### src/rtl/pmu_ahb_pkg.sv
// -----------------------------------------------------------------------------
// pmu_ahb_pkg
// Shared AHB-Lite encodings and the FSM state type for the PMU AHB master.
//   HTRANS_IDLE / HTRANS_NONSEQ : htrans encodings used by a single-transfer master
//   HRESP_OKAY  / HRESP_ERROR   : hresp encodings returned by the PMU slave
//   HSIZE_WORD / HBURST_SINGLE  : fixed transfer attributes
//   ahbm_state_t                : IDLE, ADDR, DATA, RESP
// -----------------------------------------------------------------------------
package pmu_ahb_pkg;

    localparam logic [1:0] HTRANS_IDLE   = 2'b00;
    localparam logic [1:0] HTRANS_NONSEQ = 2'b10;

    localparam logic [1:0] HRESP_OKAY    = 2'b00;
    localparam logic [1:0] HRESP_ERROR   = 2'b01;

    localparam logic [2:0] HSIZE_WORD    = 3'b010;
    localparam logic [2:0] HBURST_SINGLE = 3'b000;

    typedef enum logic [1:0] {
        IDLE = 2'b00,
        ADDR = 2'b01,
        DATA = 2'b10,
        RESP = 2'b11
    } ahbm_state_t;

endpackage

### src/rtl/pmu_ahb_wdog.sv
// -----------------------------------------------------------------------------
// pmu_ahb_wdog
// Wait-state watchdog for the PMU AHB master. Only built when
// PMU_AHB_MASTER_TIMEOUT_EN is defined.
// Counts consecutive stalled cycles (enable_i high); any non-stalled cycle
// restarts the count. expired_o is asserted combinationally during the
// TIMEOUT_CYCLES-th consecutive stalled cycle so the master can abort on
// the very edge where the count would reach TIMEOUT_CYCLES.
// Ports:
//   clk_i     clock
//   rst_i     synchronous active-high reset
//   clear_i   restart counting (new transfer entering the address phase)
//   enable_i  current cycle is a stalled bus cycle
//   expired_o stall limit reached this cycle
// -----------------------------------------------------------------------------
`ifdef PMU_AHB_MASTER_TIMEOUT_EN
module pmu_ahb_wdog #(
    parameter int TIMEOUT_CYCLES = 256
) (
    input  logic clk_i,
    input  logic rst_i,
    input  logic clear_i,
    input  logic enable_i,
    output logic expired_o
);

    localparam int CNT_W = $clog2(TIMEOUT_CYCLES + 1);
    localparam logic [CNT_W-1:0] LAST_STALL = CNT_W'(TIMEOUT_CYCLES - 1);

    logic [CNT_W-1:0] count_r;

    assign expired_o = enable_i & (count_r == LAST_STALL);

    // Consecutive stall counter, saturating once the limit is hit.
    always_ff @(posedge clk_i) begin
        if (rst_i || clear_i) begin
            count_r <= {CNT_W{1'b0}};
        end else if (enable_i) begin
            if (!expired_o) begin
                count_r <= count_r + {{(CNT_W-1){1'b0}}, 1'b1};
            end else begin
                count_r <= count_r;
            end
        end else begin
            count_r <= {CNT_W{1'b0}};
        end
    end

endmodule
`endif

### src/rtl/pmu_ahb_master.sv
// -----------------------------------------------------------------------------
// pmu_ahb_master
// Single-outstanding AHB-Lite master in front of the PMU slave port. A
// valid/ready register request becomes one NONSEQ single word transfer; the
// result comes back as a one-cycle rsp_valid_o pulse with data and status.
// Requests outside the PMU window complete with an error and no bus activity.
//
// Optional feature (macro PMU_AHB_MASTER_TIMEOUT_EN): a wait-state watchdog
// aborts a transfer after TIMEOUT_CYCLES consecutive hready_i=0 cycles and
// pulses timeout_o together with the error response.
//
// Ports:
//   clk_i, rst_i                 clock, synchronous active-high reset
//   req_valid_i / req_ready_o    request handshake
//   req_write_i, req_addr_i,
//   req_wdata_i                  request direction, byte address, write data
//   rsp_valid_o                  one-cycle completion pulse
//   rsp_rdata_o, rsp_err_o       read data / error, held until next response
//   hsel_o, haddr_o, htrans_o,
//   hwrite_o, hsize_o, hburst_o,
//   hwdata_o                     AHB-Lite master outputs
//   hrdata_i, hready_i, hresp_i  AHB-Lite slave responses
//   timeout_o                    watchdog abort pulse (macro only)
// -----------------------------------------------------------------------------
module pmu_ahb_master
    import pmu_ahb_pkg::*;
#(
    parameter int                    DATA_WIDTH     = 32,
    parameter int                    ADDR_WIDTH     = 32,
    parameter logic [ADDR_WIDTH-1:0] HADDR_BASE     = 32'h8010_0000,
    parameter logic [ADDR_WIDTH-1:0] HMASK          = 32'h0000_0fff,
    parameter int                    TIMEOUT_CYCLES = 256
) (
    input  logic                  clk_i,
    input  logic                  rst_i,
    input  logic                  req_valid_i,
    output logic                  req_ready_o,
    input  logic                  req_write_i,
    input  logic [ADDR_WIDTH-1:0] req_addr_i,
    input  logic [DATA_WIDTH-1:0] req_wdata_i,
    output logic                  rsp_valid_o,
    output logic [DATA_WIDTH-1:0] rsp_rdata_o,
    output logic                  rsp_err_o,
    output logic                  hsel_o,
    output logic [ADDR_WIDTH-1:0] haddr_o,
    output logic [1:0]            htrans_o,
    output logic                  hwrite_o,
    output logic [2:0]            hsize_o,
    output logic [2:0]            hburst_o,
    output logic [DATA_WIDTH-1:0] hwdata_o,
    input  logic [DATA_WIDTH-1:0] hrdata_i,
    input  logic                  hready_i,
    input  logic [1:0]            hresp_i
`ifdef PMU_AHB_MASTER_TIMEOUT_EN
    ,
    output logic                  timeout_o
`endif
);

    ahbm_state_t           state_r;
    ahbm_state_t           state_next_s;

    logic [ADDR_WIDTH-1:0] addr_r;
    logic [DATA_WIDTH-1:0] wdata_r;
    logic                  write_r;
    logic                  err_r;
    logic                  err_next_s;
    logic                  data_err_s;

    logic                  hsel_r;
    logic [1:0]            htrans_r;
    logic                  rsp_valid_r;
    logic                  rsp_err_r;
    logic                  rsp_err_next_s;
    logic [DATA_WIDTH-1:0] rsp_rdata_r;
    logic [DATA_WIDTH-1:0] rsp_rdata_next_s;

    logic                  handshake_s;
    logic                  hit_s;
    logic                  timeout_s;

    // Ready is withheld while reset is asserted so nothing is accepted then.
    assign req_ready_o = (state_r == IDLE) & ~rst_i;
    assign handshake_s = req_valid_i & req_ready_o;
    assign hit_s       = ((req_addr_i ^ HADDR_BASE) & ~HMASK) == {ADDR_WIDTH{1'b0}};

    assign hsel_o      = hsel_r;
    assign htrans_o    = htrans_r;
    assign haddr_o     = addr_r;
    assign hwrite_o    = write_r;
    assign hwdata_o    = wdata_r;
    assign hsize_o     = HSIZE_WORD;
    assign hburst_o    = HBURST_SINGLE;
    assign rsp_valid_o = rsp_valid_r;
    assign rsp_err_o   = rsp_err_r;
    assign rsp_rdata_o = rsp_rdata_r;

`ifdef PMU_AHB_MASTER_TIMEOUT_EN
    logic wdog_clear_s;
    logic wdog_enable_s;
    logic timeout_r;

    assign wdog_clear_s  = handshake_s & hit_s;
    assign wdog_enable_s = ((state_r == ADDR) | (state_r == DATA)) & ~hready_i;
    assign timeout_o     = timeout_r;

    pmu_ahb_wdog #(
        .TIMEOUT_CYCLES (TIMEOUT_CYCLES)
    ) u_wdog (
        .clk_i     (clk_i),
        .rst_i     (rst_i),
        .clear_i   (wdog_clear_s),
        .enable_i  (wdog_enable_s),
        .expired_o (timeout_s)
    );

    // Abort pulse lines up with the error response it causes.
    always_ff @(posedge clk_i) begin
        if (rst_i) begin
            timeout_r <= 1'b0;
        end else begin
            timeout_r <= timeout_s;
        end
    end
`else
    logic [31:0] unused_timeout_cfg_s;

    assign timeout_s            = 1'b0;
    assign unused_timeout_cfg_s = 32'(TIMEOUT_CYCLES);
`endif

    // Next-state, sticky bus error and next response contents.
    always_comb begin
        state_next_s     = state_r;
        err_next_s       = err_r;
        rsp_err_next_s   = rsp_err_r;
        rsp_rdata_next_s = rsp_rdata_r;
        // ERROR may arrive in the first (hready=0) cycle of a two-cycle response.
        data_err_s       = err_r | (hresp_i == HRESP_ERROR);

        case (state_r)
            IDLE: begin
                if (handshake_s) begin
                    err_next_s = 1'b0;
                    if (hit_s) begin
                        state_next_s = ADDR;
                    end else begin
                        state_next_s     = RESP;
                        rsp_err_next_s   = 1'b1;
                        rsp_rdata_next_s = {DATA_WIDTH{1'b0}};
                    end
                end else begin
                    state_next_s = IDLE;
                end
            end
            ADDR: begin
                if (timeout_s) begin
                    state_next_s     = RESP;
                    rsp_err_next_s   = 1'b1;
                    rsp_rdata_next_s = {DATA_WIDTH{1'b0}};
                end else if (hready_i) begin
                    state_next_s = DATA;
                end else begin
                    state_next_s = ADDR;
                end
            end
            DATA: begin
                err_next_s = data_err_s;
                if (timeout_s) begin
                    state_next_s     = RESP;
                    rsp_err_next_s   = 1'b1;
                    rsp_rdata_next_s = {DATA_WIDTH{1'b0}};
                end else if (hready_i) begin
                    state_next_s     = RESP;
                    rsp_err_next_s   = data_err_s;
                    rsp_rdata_next_s = (data_err_s | write_r) ? {DATA_WIDTH{1'b0}} : hrdata_i;
                end else begin
                    state_next_s = DATA;
                end
            end
            RESP: begin
                state_next_s = IDLE;
            end
            default: begin
                state_next_s = IDLE;
            end
        endcase
    end

    // State, request capture and registered bus/response outputs. Bus outputs
    // are derived from the next state so they change on the same edge as it.
    always_ff @(posedge clk_i) begin
        if (rst_i) begin
            state_r     <= IDLE;
            addr_r      <= {ADDR_WIDTH{1'b0}};
            wdata_r     <= {DATA_WIDTH{1'b0}};
            write_r     <= 1'b0;
            err_r       <= 1'b0;
            hsel_r      <= 1'b0;
            htrans_r    <= HTRANS_IDLE;
            rsp_valid_r <= 1'b0;
            rsp_err_r   <= 1'b0;
            rsp_rdata_r <= {DATA_WIDTH{1'b0}};
        end else begin
            state_r <= state_next_s;
            err_r   <= err_next_s;
            if (handshake_s) begin
                addr_r  <= req_addr_i;
                wdata_r <= req_wdata_i;
                write_r <= req_write_i;
            end
            hsel_r      <= (state_next_s == ADDR);
            htrans_r    <= (state_next_s == ADDR) ? HTRANS_NONSEQ : HTRANS_IDLE;
            rsp_valid_r <= (state_next_s == RESP);
            rsp_err_r   <= rsp_err_next_s;
            rsp_rdata_r <= rsp_rdata_next_s;
        end
    end

endmodule

### config.mk
export PLATFORM = asap7
export DESIGN_NAME = pmu_ahb_master
export DESIGN_NICKNAME = d
export VERILOG_FILES = /design/src/rtl/pmu_ahb_pkg.sv /design/src/rtl/pmu_ahb_wdog.sv /design/src/rtl/pmu_ahb_master.sv
export SDC_FILE = /design/constraint.sdc
export NUM_CORES = 1
export LEC_CHECK = 0
export ABC_AREA = 1
export BUFFER_PORTS_ARGS = -buffer_cell BUFx2_ASAP7_75t_R
export CAP_MARGIN = 20
export CORE_MARGIN = 1.2
export CORE_UTILIZATION = 50
export CORNER = BC
export DETAILED_ROUTE_END_ITERATION = 7
export PLACE_DENSITY = 0.82
export SYNTH_ARGS = -nofsm -noshare
export SYNTH_HDL_FRONTEND = slang
export SYNTH_HIERARCHICAL = 1
export SYNTH_MINIMUM_KEEP_SIZE = 0
export SYNTH_SLANG_ARGS = --single-unit
### constraint.sdc
# times in ps, capacitances in fF
create_clock -name clk_i -period 270 [get_ports clk_i]
set_clock_uncertainty 5 [all_clocks]
set_input_delay 40.5 -clock clk_i [delete_from_list [all_inputs] [get_ports clk_i]]
set_output_delay 40.5 -clock clk_i [all_outputs]
set_load 2 [all_outputs]
* After elaboration in Yosys (flattened, before gate mapping)
Index checks and enable logic that the tools add are counted.
** Operators by class
- Eq/ne operators :: 9
- Bitwise operators :: 6
- Mux-type cells :: 17
- Reduce and logical (&&, ||, !) cells :: 5
** Operators by type and width (number)
- $mux W32 :: 4
- $pmux W32 S2 :: 1
- $logic_not A32 Y1 :: 1
- $mux W2 :: 4
- $pmux W2 S4 :: 1
- $eq A2 B1 Y1 const B :: 3
- $eq A2 B2 Y1 const B :: 3
- $ne A2 B2 Y1 const B :: 3
- $mux W1 :: 5
- $pmux W1 S2 :: 2
- $reduce_and A4 Y1 :: 1
- $and A1 B1 Y1 :: 2
- $logic_not A2 Y1 :: 1
- $not A2 Y2 :: 1
- $or A1 B1 Y1 :: 2
- $reduce_and A2 Y1 :: 1
- $reduce_bool A2 Y1 :: 1
- $not A1 Y1 :: 1
** Word-level totals
- Bits in registers :: 105
- Input bits :: 103
- Word-level logic and storage cells :: 47

* Logic depth before layout (Yosys ltp)
Gate-level depths: netlist of the first run.
- Word-level depth :: 7
- Gate-level depth with buffers :: 9

* Worst setup path after synthesis of the first run
Ideal clock, no wire load.
- Kind :: reg-to-reg
- Start :: register state_r[0]
- End :: register rsp_rdata_r[10], in the netlist rsp_rdata_o[10]
- Cell stages (with the launch flop) :: 10
- Slack :: 64.4 ps
- Arrival :: 189.0 ps
- Buffers on the path :: 2
- Data required time :: 253.4 ps
- Path through :: DFFHQNx1 -> NAND2x2 -> NOR2x2 -> NAND2x2 -> OA21x2 -> BUFx4f -> NOR2x2 -> BUFx4f -> NAND2x1 -> AOI21x1
** On the way
- Cells in the longest elaborated chain, start to end :: 5
** RTL lines
- start: declaration :: RTL line pmu_ahb_master.sv:60 : ahbm_state_t state_r;
- start signal: assignment :: RTL line pmu_ahb_master.sv:205 : state_r <= state_next_s;
- $logic_not A2 Y1 :: RTL line pmu_ahb_master.sv:83 : assign req_ready_o = (state_r == IDLE) & ~rst_i;
- $and A1 B1 Y1 :: RTL line pmu_ahb_master.sv:83
- net req_ready_o :: RTL line pmu_ahb_master.sv:37 : output logic req_ready_o,
- $and A1 B1 Y1 :: RTL line pmu_ahb_master.sv:84 : assign handshake_s = req_valid_i & req_ready_o;
- $ne A2 B2 Y1 (no source line)
- $reduce_and A4 Y1 (no source line)
- end signal: assignment :: RTL line pmu_ahb_master.sv:203 : rsp_rdata_r <= {DATA_WIDTH{1'b0}};
- end signal: assignment :: RTL line pmu_ahb_master.sv:216 : rsp_rdata_r <= rsp_rdata_next_s;
- end: declaration :: RTL line pmu_ahb_master.sv:75 : logic [DATA_WIDTH-1:0] rsp_rdata_r;
The timed path passes the listed nets, and every way through them passes these cells.
A chain may end at the register's enable or synchronous reset.

* Final worst setup path of the first run
- Start :: register state_r[0]
- End :: register rsp_rdata_r[28], in the netlist rsp_rdata_o[28]
** On the way
- Cells in the longest elaborated chain, start to end :: 5
** RTL lines (RTL line)
- $logic_not A2 Y1 :: pmu_ahb_master.sv:83, pmu_ahb_master.sv:141
- $and A1 B1 Y1 :: pmu_ahb_master.sv:83
- $and A1 B1 Y1 :: pmu_ahb_master.sv:84
- $ne A2 B2 Y1 (no source line)
- $reduce_and A4 Y1 (no source line)
Parallel ways exist; a longest one is shown, timed or not.

==> results of run 1 <==
-- layout make-up --
type | count | area [sq um]
inverters | 108 | 4.74
well taps | 84 | 2.45
clock buffers | 14 | 2.42
fillers | 642 | 40.8
multi-input cells | 298 | 28.5
clock inverters | 2 | 0.452
repair buffers | 281 | 20.8
tie cells | 7 | 0.306
flip-flops and latches | 103 | 30.0
-- per-layer routing --
| layer | vias to the layer above | global-route usage, % |
|---|---|---|
| M2 | 2838 | 20.6 |
| M5 | 0 | 5.25 |
| M1 | 2253 | - |
| M3 | 461 | 19.5 |
| M7 | - | 0 |
| M4 | 127 | 5.61 |
| M6 | 0 | 0 |
-- cell usage after synthesis --
master	instances	area share (%)
NAND2x2	2	0.43
OAI21x1	34	5.9
TIEHIx1	1	0.065
AOI21x1	35	6.1
NOR3x1	1	0.24
TIELOx1	1	0.065
AND3x1	97	13
NAND2x1	39	5.1
AO32x1	1	0.17
INVx2	1	0.087
BUFx2	44	4.8
AO21x1	66	8.6
INVx1	107	7.0
BUFx4f	5	0.87
NOR2x2	2	0.43
DFFHQNx1	103	45
AND2x2	4	0.52
OA21x2	4	0.61
NOR2x1	13	1.7
-- metrics by stage --
stage | hold slack, ps | power, uW | cells
after floorplan | 39.1 | 899 | 565
after global placement | 38.2 | 985 | 816
after detailed placement | 38.8 | 989 | 816
after CTS | 6.25 | 1450 | 897
after global routing | 5.03 | 1480 | 897
final | 7.67 | 1450 | 897
-- power breakdown --
| group | total (uW) | switching, uW | internal, uW |
|---|---|---|---|
| sequential | 645 | 13.3 | 631 |
| combinational | 343 | 197 | 146 |
| clock | 458 | 209 | 249 |
| total | 1450 | 420 | 1030 |
-- state kept, by name, summed over array words and instances, names as in the netlist --
| register | cells |
|---|---|
| rsp_rdata_o | 32 |
| haddr_o | 32 |
| htrans_o | 1 |
| rsp_valid_o | 1 |
| err_r | 1 |
| state_r | 2 |
| rsp_err_o | 1 |
| hwdata_o | 32 |
| hwrite_o | 1 |
-- cells by family (layout without fill, tap and decap cells) --
logic type	after synthesis	after routing	synth area share [%]
buffers and inverters	157	405	12.7
DFF	103	103	44.7
other	2	7	0.130
and+or+nand+nor	158	158	21.0
AOI/OAI and AO/OA	140	140	21.4
-- timing repair --
| action | 4_1_cts | 5_1_grt |
|---|---|---|
| setup buffers | 0 | 0 |
| hold buffers | 65 | 0 |
| hold endpoints to repair | 65 | 0 |
-- final timing paths --
path	to	slack [ps]	cells after the start
setup reg to reg	rsp_rdata_o[28]	28	7
setup / recovery	rsp_rdata_o[28]	28	7
hold / removal	hwdata_o[5]	8	3
hold reg to reg	rsp_rdata_o[29]	39	3
-- worst max-delay path: cells and delay by family (launching register included) --
family	cells	cell delay (ps)
AND/OR/NAND/NOR	3	55
flip-flops	1	55
AO/OA/AOI/OAI	3	49
buffers and inverters	1	47
==> impl_metrics.yaml, run 1 <==
final_layout:
  drive_gt1_share_pct: 38.1
  final_common_cell: "BUFx2"
  final_core_util_pct: 68.7
  n_antenna_cell: 0
  final_area_sq_um: 89.7
  final_cell_mix: "BUFx2, INVx1, DFFHQNx1"
  fin_nets: 911
  area_growth_pct: 33.6
critical_path:
  cp-startpoint: "state_r[0]"
  cp_slowest_cell: "DFFHQNx1"
  crit_type: "flop to flop"
  critPathMaxStageDelay_ps: 55
  crit_chain: "NAND2x2, NOR2x2, NAND2x2, OA21x2, BUFx3, OAI21x1, AOI21x1"
  endpoint_kind: "flop"
  cp.arrival_ps: 274
  cp_max_fo: 34
  crit_top_cell: "NAND2x2"
  start_kind: "flop"
  required_ps: 302
  reg2reg_from: "state_r[0]"
pwr:
  power.density_nw_per_um2: 16100
  leakage_uw: 0.0560
  peakVddDrop_mv: 6.89
sta:
  drv_slew: 0
  fin_ws_ps: 28.0
  finalHoldViolCount: 0
  timing.final.crit_share_pct: 89.6
  finalSetupTns_ps: 0
  rsz0062_at_grt: "false"
  max_freq_mhz: 4130
  setup_viol: 0
  worst_slew_pin_slew_ps: 139
  post-route-min-period_ps: 242
  relSlewSlack_pct: 56.4
clock_tree:
  cts-resized-gates: 0
  insertion_delay_ps: 50
  cts_buffer_depth: 2
  cts_buffers: 9
  path_clk_slew_ps: 24
  htree_levels: 3
  cts.sinks: 103
  cts_tree: "done"
  clockRootBuffer: "BUFx4"
die:
  die_y_microns: 14.0
  num_rows: 42
  die_w_microns: 14.0
  core_area_sq_um: 130
  initial_utilization_pct: 51.5
  ioPinCount: 212
  dieArea_sq_um: 196
placed_design:
  pre_cts_ws_ps: 32.4
  gp_congestion: 0.566
  hpwl_microns: 1210
  io_buffers: 204
  place_area_sq_um: 82.0
job:
  drv_cap: 0
global_routing:
  first_global_vias: 5474
  track_usage_pct: 10.3
  grt_pass1_wl_microns: 2590
  grt.overflow.total: 0
  grt_max_degree: 68
logic_synthesis:
  yosysSeqAreaShare_pct: 44.7
  avgSynthCellArea_sq_um: 0.120
  netlist_area_sq_um: 67.1
  ys_seq_elements: 103
  yosysWarnings: 32
  synth_cell_types: 19
  synth_cells: 560
detailed_routing:
  dr_wl_m3_microns: 756
  route.m4.wl_microns: 238
  wl_per_cell_microns: 1.87
  wl_m2_microns: 554
  routed.top_layer: "M5"
  vias: 5679
  drt_first_pass_iters: 3
  viasPerCell: 6.33
  first_iter_violations: 145
  route.detailed.drc: 0
  ant_nets: 0
  drt-total-wl_microns: 1680
worst_hold_path:
  hp-start: "req_wdata_i[5]"
  min-delay-path-class: "input port to flop"
outcome:
  status: "finished, final reports clean"
Power figures use the tool's default switching activity.
==> inputs of run 2 (changes only) <==
--- a/config.mk
+++ b/config.mk
@@ -13,6 +13,7 @@
 export CORNER = BC
 export DETAILED_ROUTE_END_ITERATION = 7
 export PLACE_DENSITY = 0.82
+export RECOVER_POWER = 100
 export SYNTH_ARGS = -nofsm -noshare
 export SYNTH_HDL_FRONTEND = slang
 export SYNTH_HIERARCHICAL = 1
==> impl_metrics.yaml, run 2 (synthesis results as in run 1) <==
sta:
  relSlewSlack_pct: 48.8
  worst_slew_pin_slew_ps: 164
  finalSetupTns_ps: 0
  worst_hold_slack_ps: 7.80
  rsz0062_at_grt: "false"
  max_freq_mhz: 4040
  timing.final.crit_share_pct: 91.6
  finalHoldViolCount: 0
  drv_slew: 0
  setup_viol: 0
  post-route-min-period_ps: 247
pwr:
  p_total_uw: 1440
  clkPwrFrac_pct: 31.7
  seq_power_share_pct: 44.7
  combPwrFrac_pct: 23.7
  switchingPower_uw: 417
  power.density_nw_per_um2: 16100
  leakage_uw: 0.0557
  switching_share_pct: 29.0
  peakVddDrop_mv: 6.73
  intPower_uw: 1020
detailed_routing:
  vias: 5617
  first_iter_violations: 169
  drt-total-wl_microns: 1670
  route.detailed.drc: 0
  ant_nets: 0
  wl_per_cell_microns: 1.86
  viasPerCell: 6.26
  drt_first_pass_iters: 3
outcome:
  status: "finished, final reports clean"
clock_tree:
  htree_levels: 3
  cts.sinks: 103
  cts_buffers: 9
  path_clk_slew_ps: 24
  cts_buffer_depth: 2
  insertion_delay_ps: 49
  cts_tree: "done"
  clockRootBuffer: "BUFx4"
worst_hold_path:
  min-delay-path-class: "input port to flop"
  hold_path_end: "hwdata_o[5]"
  holdPathStages: 3
  hp-start: "req_wdata_i[5]"
die:
  die_w_microns: 14.0
  die_y_microns: 14.0
  num_rows: 42
  initial_utilization_pct: 51.5
  dieArea_sq_um: 196
  core_area_sq_um: 130
  ioPinCount: 212
critical_path:
  required_ps: 302
  endpoint_kind: "flop"
  cp_max_fo: 34
  cp.arrival_ps: 279
  r2r_cells: 7
  critPathMaxStageDelay_ps: 51
  r2r-end: "rsp_rdata_o[28]"
  reg2reg_from: "state_r[0]"
  reg2reg_slack_ps: 23
  start_kind: "flop"
  cp_slowest_cell: "DFFHQNx1"
  crit_type: "flop to flop"
  crit_chain: "NAND2x1, NOR2x2, NAND2x2, OA21x2, BUFx3, OAI21x1, AOI21x1"
final_layout:
  n_antenna_cell: 0
  final_cells: 897
  area_growth_pct: 33.3
  drive_gt1_share_pct: 38.0
  fin_nets: 911
  final_common_cell: "BUFx2"
  final_cell_mix: "BUFx2, INVx1, DFFHQNx1"
  final_area_sq_um: 89.5
global_routing:
  track_usage_pct: 10.3
  grt.overflow.total: 0
  first_global_vias: 5474
  grt_pass1_wl_microns: 2590
  grt_max_degree: 68
placed_design:
  io_buffers: 204
  hpwl_microns: 1210
  gp_congestion: 0.566
  place_inst: 816
  place_area_sq_um: 82.0
job:
  drv_cap: 0
## run 2: cell types whose count changed in the layout (fill, tap and decap cells not counted)
cell / previous run / this run
BUFx2: 270 / 275
BUFx3: 10 / 6
BUFx6f: 2 / 1
NAND2x1: 39 / 40
NAND2x2: 2 / 1
## run 2: cell type report
| cell class | instances | area (sq um) |
|---|---|---|
| Tap cell | 84 | 2.45 |
| Timing Repair Buffer | 281 | 20.6 |
| Tie cell | 7 | 0.306 |
| Clock inverter | 2 | 0.452 |
| Inverter | 108 | 4.74 |
| Fill cell | 644 | 41.0 |
| Multi-Input combinational cell | 298 | 28.4 |
| Sequential cell | 103 | 30.0 |
| Clock buffer | 14 | 2.42 |
## run 2: layer usage
layer | vias to the layer above | part of all wire (%) | track usage [%] | wire (microns)
M1 | 2253 | - | - | -
M2 | 2784 | 33 | 20.6 | 551
M3 | 457 | 45 | 19.5 | 753
M4 | 123 | 14 | 5.61 | 239
M5 | 0 | 7.5 | 5.25 | 125
M6 | 0 | 0 | 0 | 0
M7 | - | 0 | 0 | 0
## run 2: timing repair
| action | in CTS | in global routing |
|---|---|---|
| resized for setup | 0 | 0 |
| endpoints found under the hold margin | 65 | 0 |
| hold buffers | 65 | 0 |
| setup buffers | 0 | 0 |
## run 2: worst max path at each step
stage | to | from
floorplan | rsp_rdata_o[10] | state_r[0]
global placement | htrans_o[1] | state_r[0]
detailed placement | htrans_o[1] | state_r[0]
CTS | rsp_rdata_o[26] | state_r[0]
global route | rsp_rdata_o[24] | state_r[0]
finish | rsp_rdata_o[28] | state_r[0]
## run 2: stage by stage
step | worst slack, ps | util, %
2_1_floorplan | 64.4 | -
3_3_place_gp | 35.2 | 62.9
3_5_place_dp | 32.4 | 62.9
4_1_cts | 34.8 | 68.7
5_1_grt | 15.8 | 68.6
6_report | 22.7 | 68.6
## run 2: worst max-delay path: cells and delay by family (launching register included)
kind,cells,cell delay (ps)
simple gates,3,63
flops,1,51
compound gates,3,50
buf+inv,1,45
## run 2: power by group through the flow
stage                     logic (uW)  registers (uW)  clock network, uW
after floorplan                  233             667                  0
after global placement           318             667                  0
after detailed placement         321             668                  0
after CTS                        343             645                459
after global routing             355             646                475
final                            341             644                456
==> inputs of run 3 (changes only) <==
--- a/config.mk
+++ b/config.mk
@@ -14,6 +14,7 @@
 export DETAILED_ROUTE_END_ITERATION = 7
 export PLACE_DENSITY = 0.82
 export RECOVER_POWER = 100
+export REMOVE_ABC_BUFFERS = 1
 export SYNTH_ARGS = -nofsm -noshare
 export SYNTH_HDL_FRONTEND = slang
 export SYNTH_HIERARCHICAL = 1
==> impl_metrics.yaml, run 3 (synthesis results as in run 1) <==
outcome:
  status: "finished, final reports clean"
sta:
  setup_viol: 0
  post-route-min-period_ps: 244
  rsz0062_at_grt: "false"
  finalHoldViolCount: 0
  relSlewSlack_pct: 48.0
  max_freq_mhz: 4100
  drv_slew: 0
  timing.final.crit_share_pct: 90.3
  worst_slew_pin_slew_ps: 166
critical_path:
  critPathMaxStageDelay_ps: 51
  cp.arrival_ps: 288
  required_ps: 314
  crit_type: "flop to flop"
  cp_max_fo: 67
  start_kind: "flop"
  cp_slowest_cell: "DFFHQNx1"
  endpoint_kind: "flop"
  path_buf_inv: 3
  cp_top_family: "buffers and inverters"
  crit_chain: "NAND2x1, NOR2x2, NAND2x1, BUFx6f, INVx1, BUFx6f, AO21x1"
final_layout:
  n_antenna_cell: 0
  final_cell_mix: "BUFx2, INVx1, DFFHQNx1"
  area_growth_pct: 32.2
  fillers: 630
  fin_nets: 909
  drive_gt1_share_pct: 37.7
  multi_input_comb_area_sq_um: 28.4
  final_common_cell: "BUFx2"
  final_core_util_pct: 68.0
  regArea_sq_um: 30.0
global_routing:
  grt.overflow.total: 0
  grt_max_degree: 68
  first_global_vias: 5491
  grt_pass1_wl_microns: 2660
  track_usage_pct: 10.4
job:
  drv_cap: 0
detailed_routing:
  wl_per_cell_microns: 1.87
  drt_first_pass_iters: 4
  viasPerCell: 6.34
  ant_nets: 0
  vias: 5678
  route.detailed.drc: 0
  first_iter_violations: 83
  drt-total-wl_microns: 1670
placed_design:
  io_buffers: 204
  hpwl_microns: 1160
  gp_congestion: 0.555
clock_tree:
  cts_tree: "done"
  htree_levels: 3
  clockRootBuffer: "BUFx4"
  cts_buffer_depth: 2
  cts_buffers: 9
  path_clk_slew_ps: 22
  cts.sinks: 103
  cts-resized-gates: 0
  insertion_delay_ps: 49
pwr:
  peakVddDrop_mv: 5.21
  leakage_uw: 0.0552
  power.density_nw_per_um2: 15600
  p_total_uw: 1380
die:
  die_y_microns: 14.0
  ioPinCount: 212
  num_rows: 42
  initial_utilization_pct: 51.5
  dieArea_sq_um: 196
  die_w_microns: 14.0
  core_area_sq_um: 130
worst_hold_path:
  min-delay-path-class: "input port to flop"
run 3: cell count changes in the layout (fill, tap and decap cells not counted):
cell and delta:
NAND2x1 +1, BUFx2 -3, NAND2x2 -1, CKINVDCx6p67 -1, BUFx4f +1, BUFx24 -2, BUFx3 -2, INVx3 +1
BUFx6f +2, BUFx12 +2
run 3: area by class of cell:
cell class / count / area share [%]
clock buffer: 14 / 2.32
clock inverter: 2 / 0.197
inverter: 108 / 5.34
multi-input combinational: 298 / 32.0
sequential: 103 / 33.8
tap: 84 / 2.76
tie: 7 / 0.345
timing repair buffer: 279 / 23.2
run 3: worst paths after layout:
kind / from / endpoint / slack, ps / cells past startpoint
worst max-delay path: state_r[0] / hwdata_o[29] / 26 / 7
worst min register to register: rsp_rdata_o[28] / rsp_rdata_o[28] / 39 / 3
worst max register to register: state_r[0] / hwdata_o[29] / 26 / 7
worst min-delay path: req_wdata_i[18] / hwdata_o[18] / 9 / 3
run 3: layer usage:
| metal | vias up | global-route usage, % | routed length, microns |
|---|---|---|---|
| M5 | 0 | 4.19 | 91 |
| M2 | 2884 | 23.8 | 626 |
| M3 | 449 | 18.9 | 724 |
| M7 | - | 0 | 0 |
| M4 | 96 | 4.35 | 228 |
| M1 | 2249 | - | - |
| M6 | 0 | 0 | 0 |
run 3: stage by stage:
stage          setup slack, ps  TNS, ps  instances  hold WS, ps  area (sq um)
2_1_floorplan             -106    -8305        516         30.2          63.6
3_3_place_gp              50.3        0        814         38.4          81.9
3_5_place_dp              45.9        0        814         38.8          81.9
4_1_cts                   48.9        0        895         7.19          88.9
5_1_grt                   21.2        0        895         5.09          88.7
6_report                  26.1        0        895         8.94          88.7
run 3: where the power goes:
group          switching [uW]  internal (uW)  total, uW
Clock                     197            202        399
Combinational             196            145        340
Sequential               12.7            631        644
run 3: tightest hold or removal path: stages:
cell	delay, ps
BUFx2	10
BUFx2	12
AO21x1	14
run 3: what timing repair did:
action                                 4_1_cts  5_1_grt
setup buffers                                0        0
endpoints found under the hold margin       65        0
hold buffers                                65        0
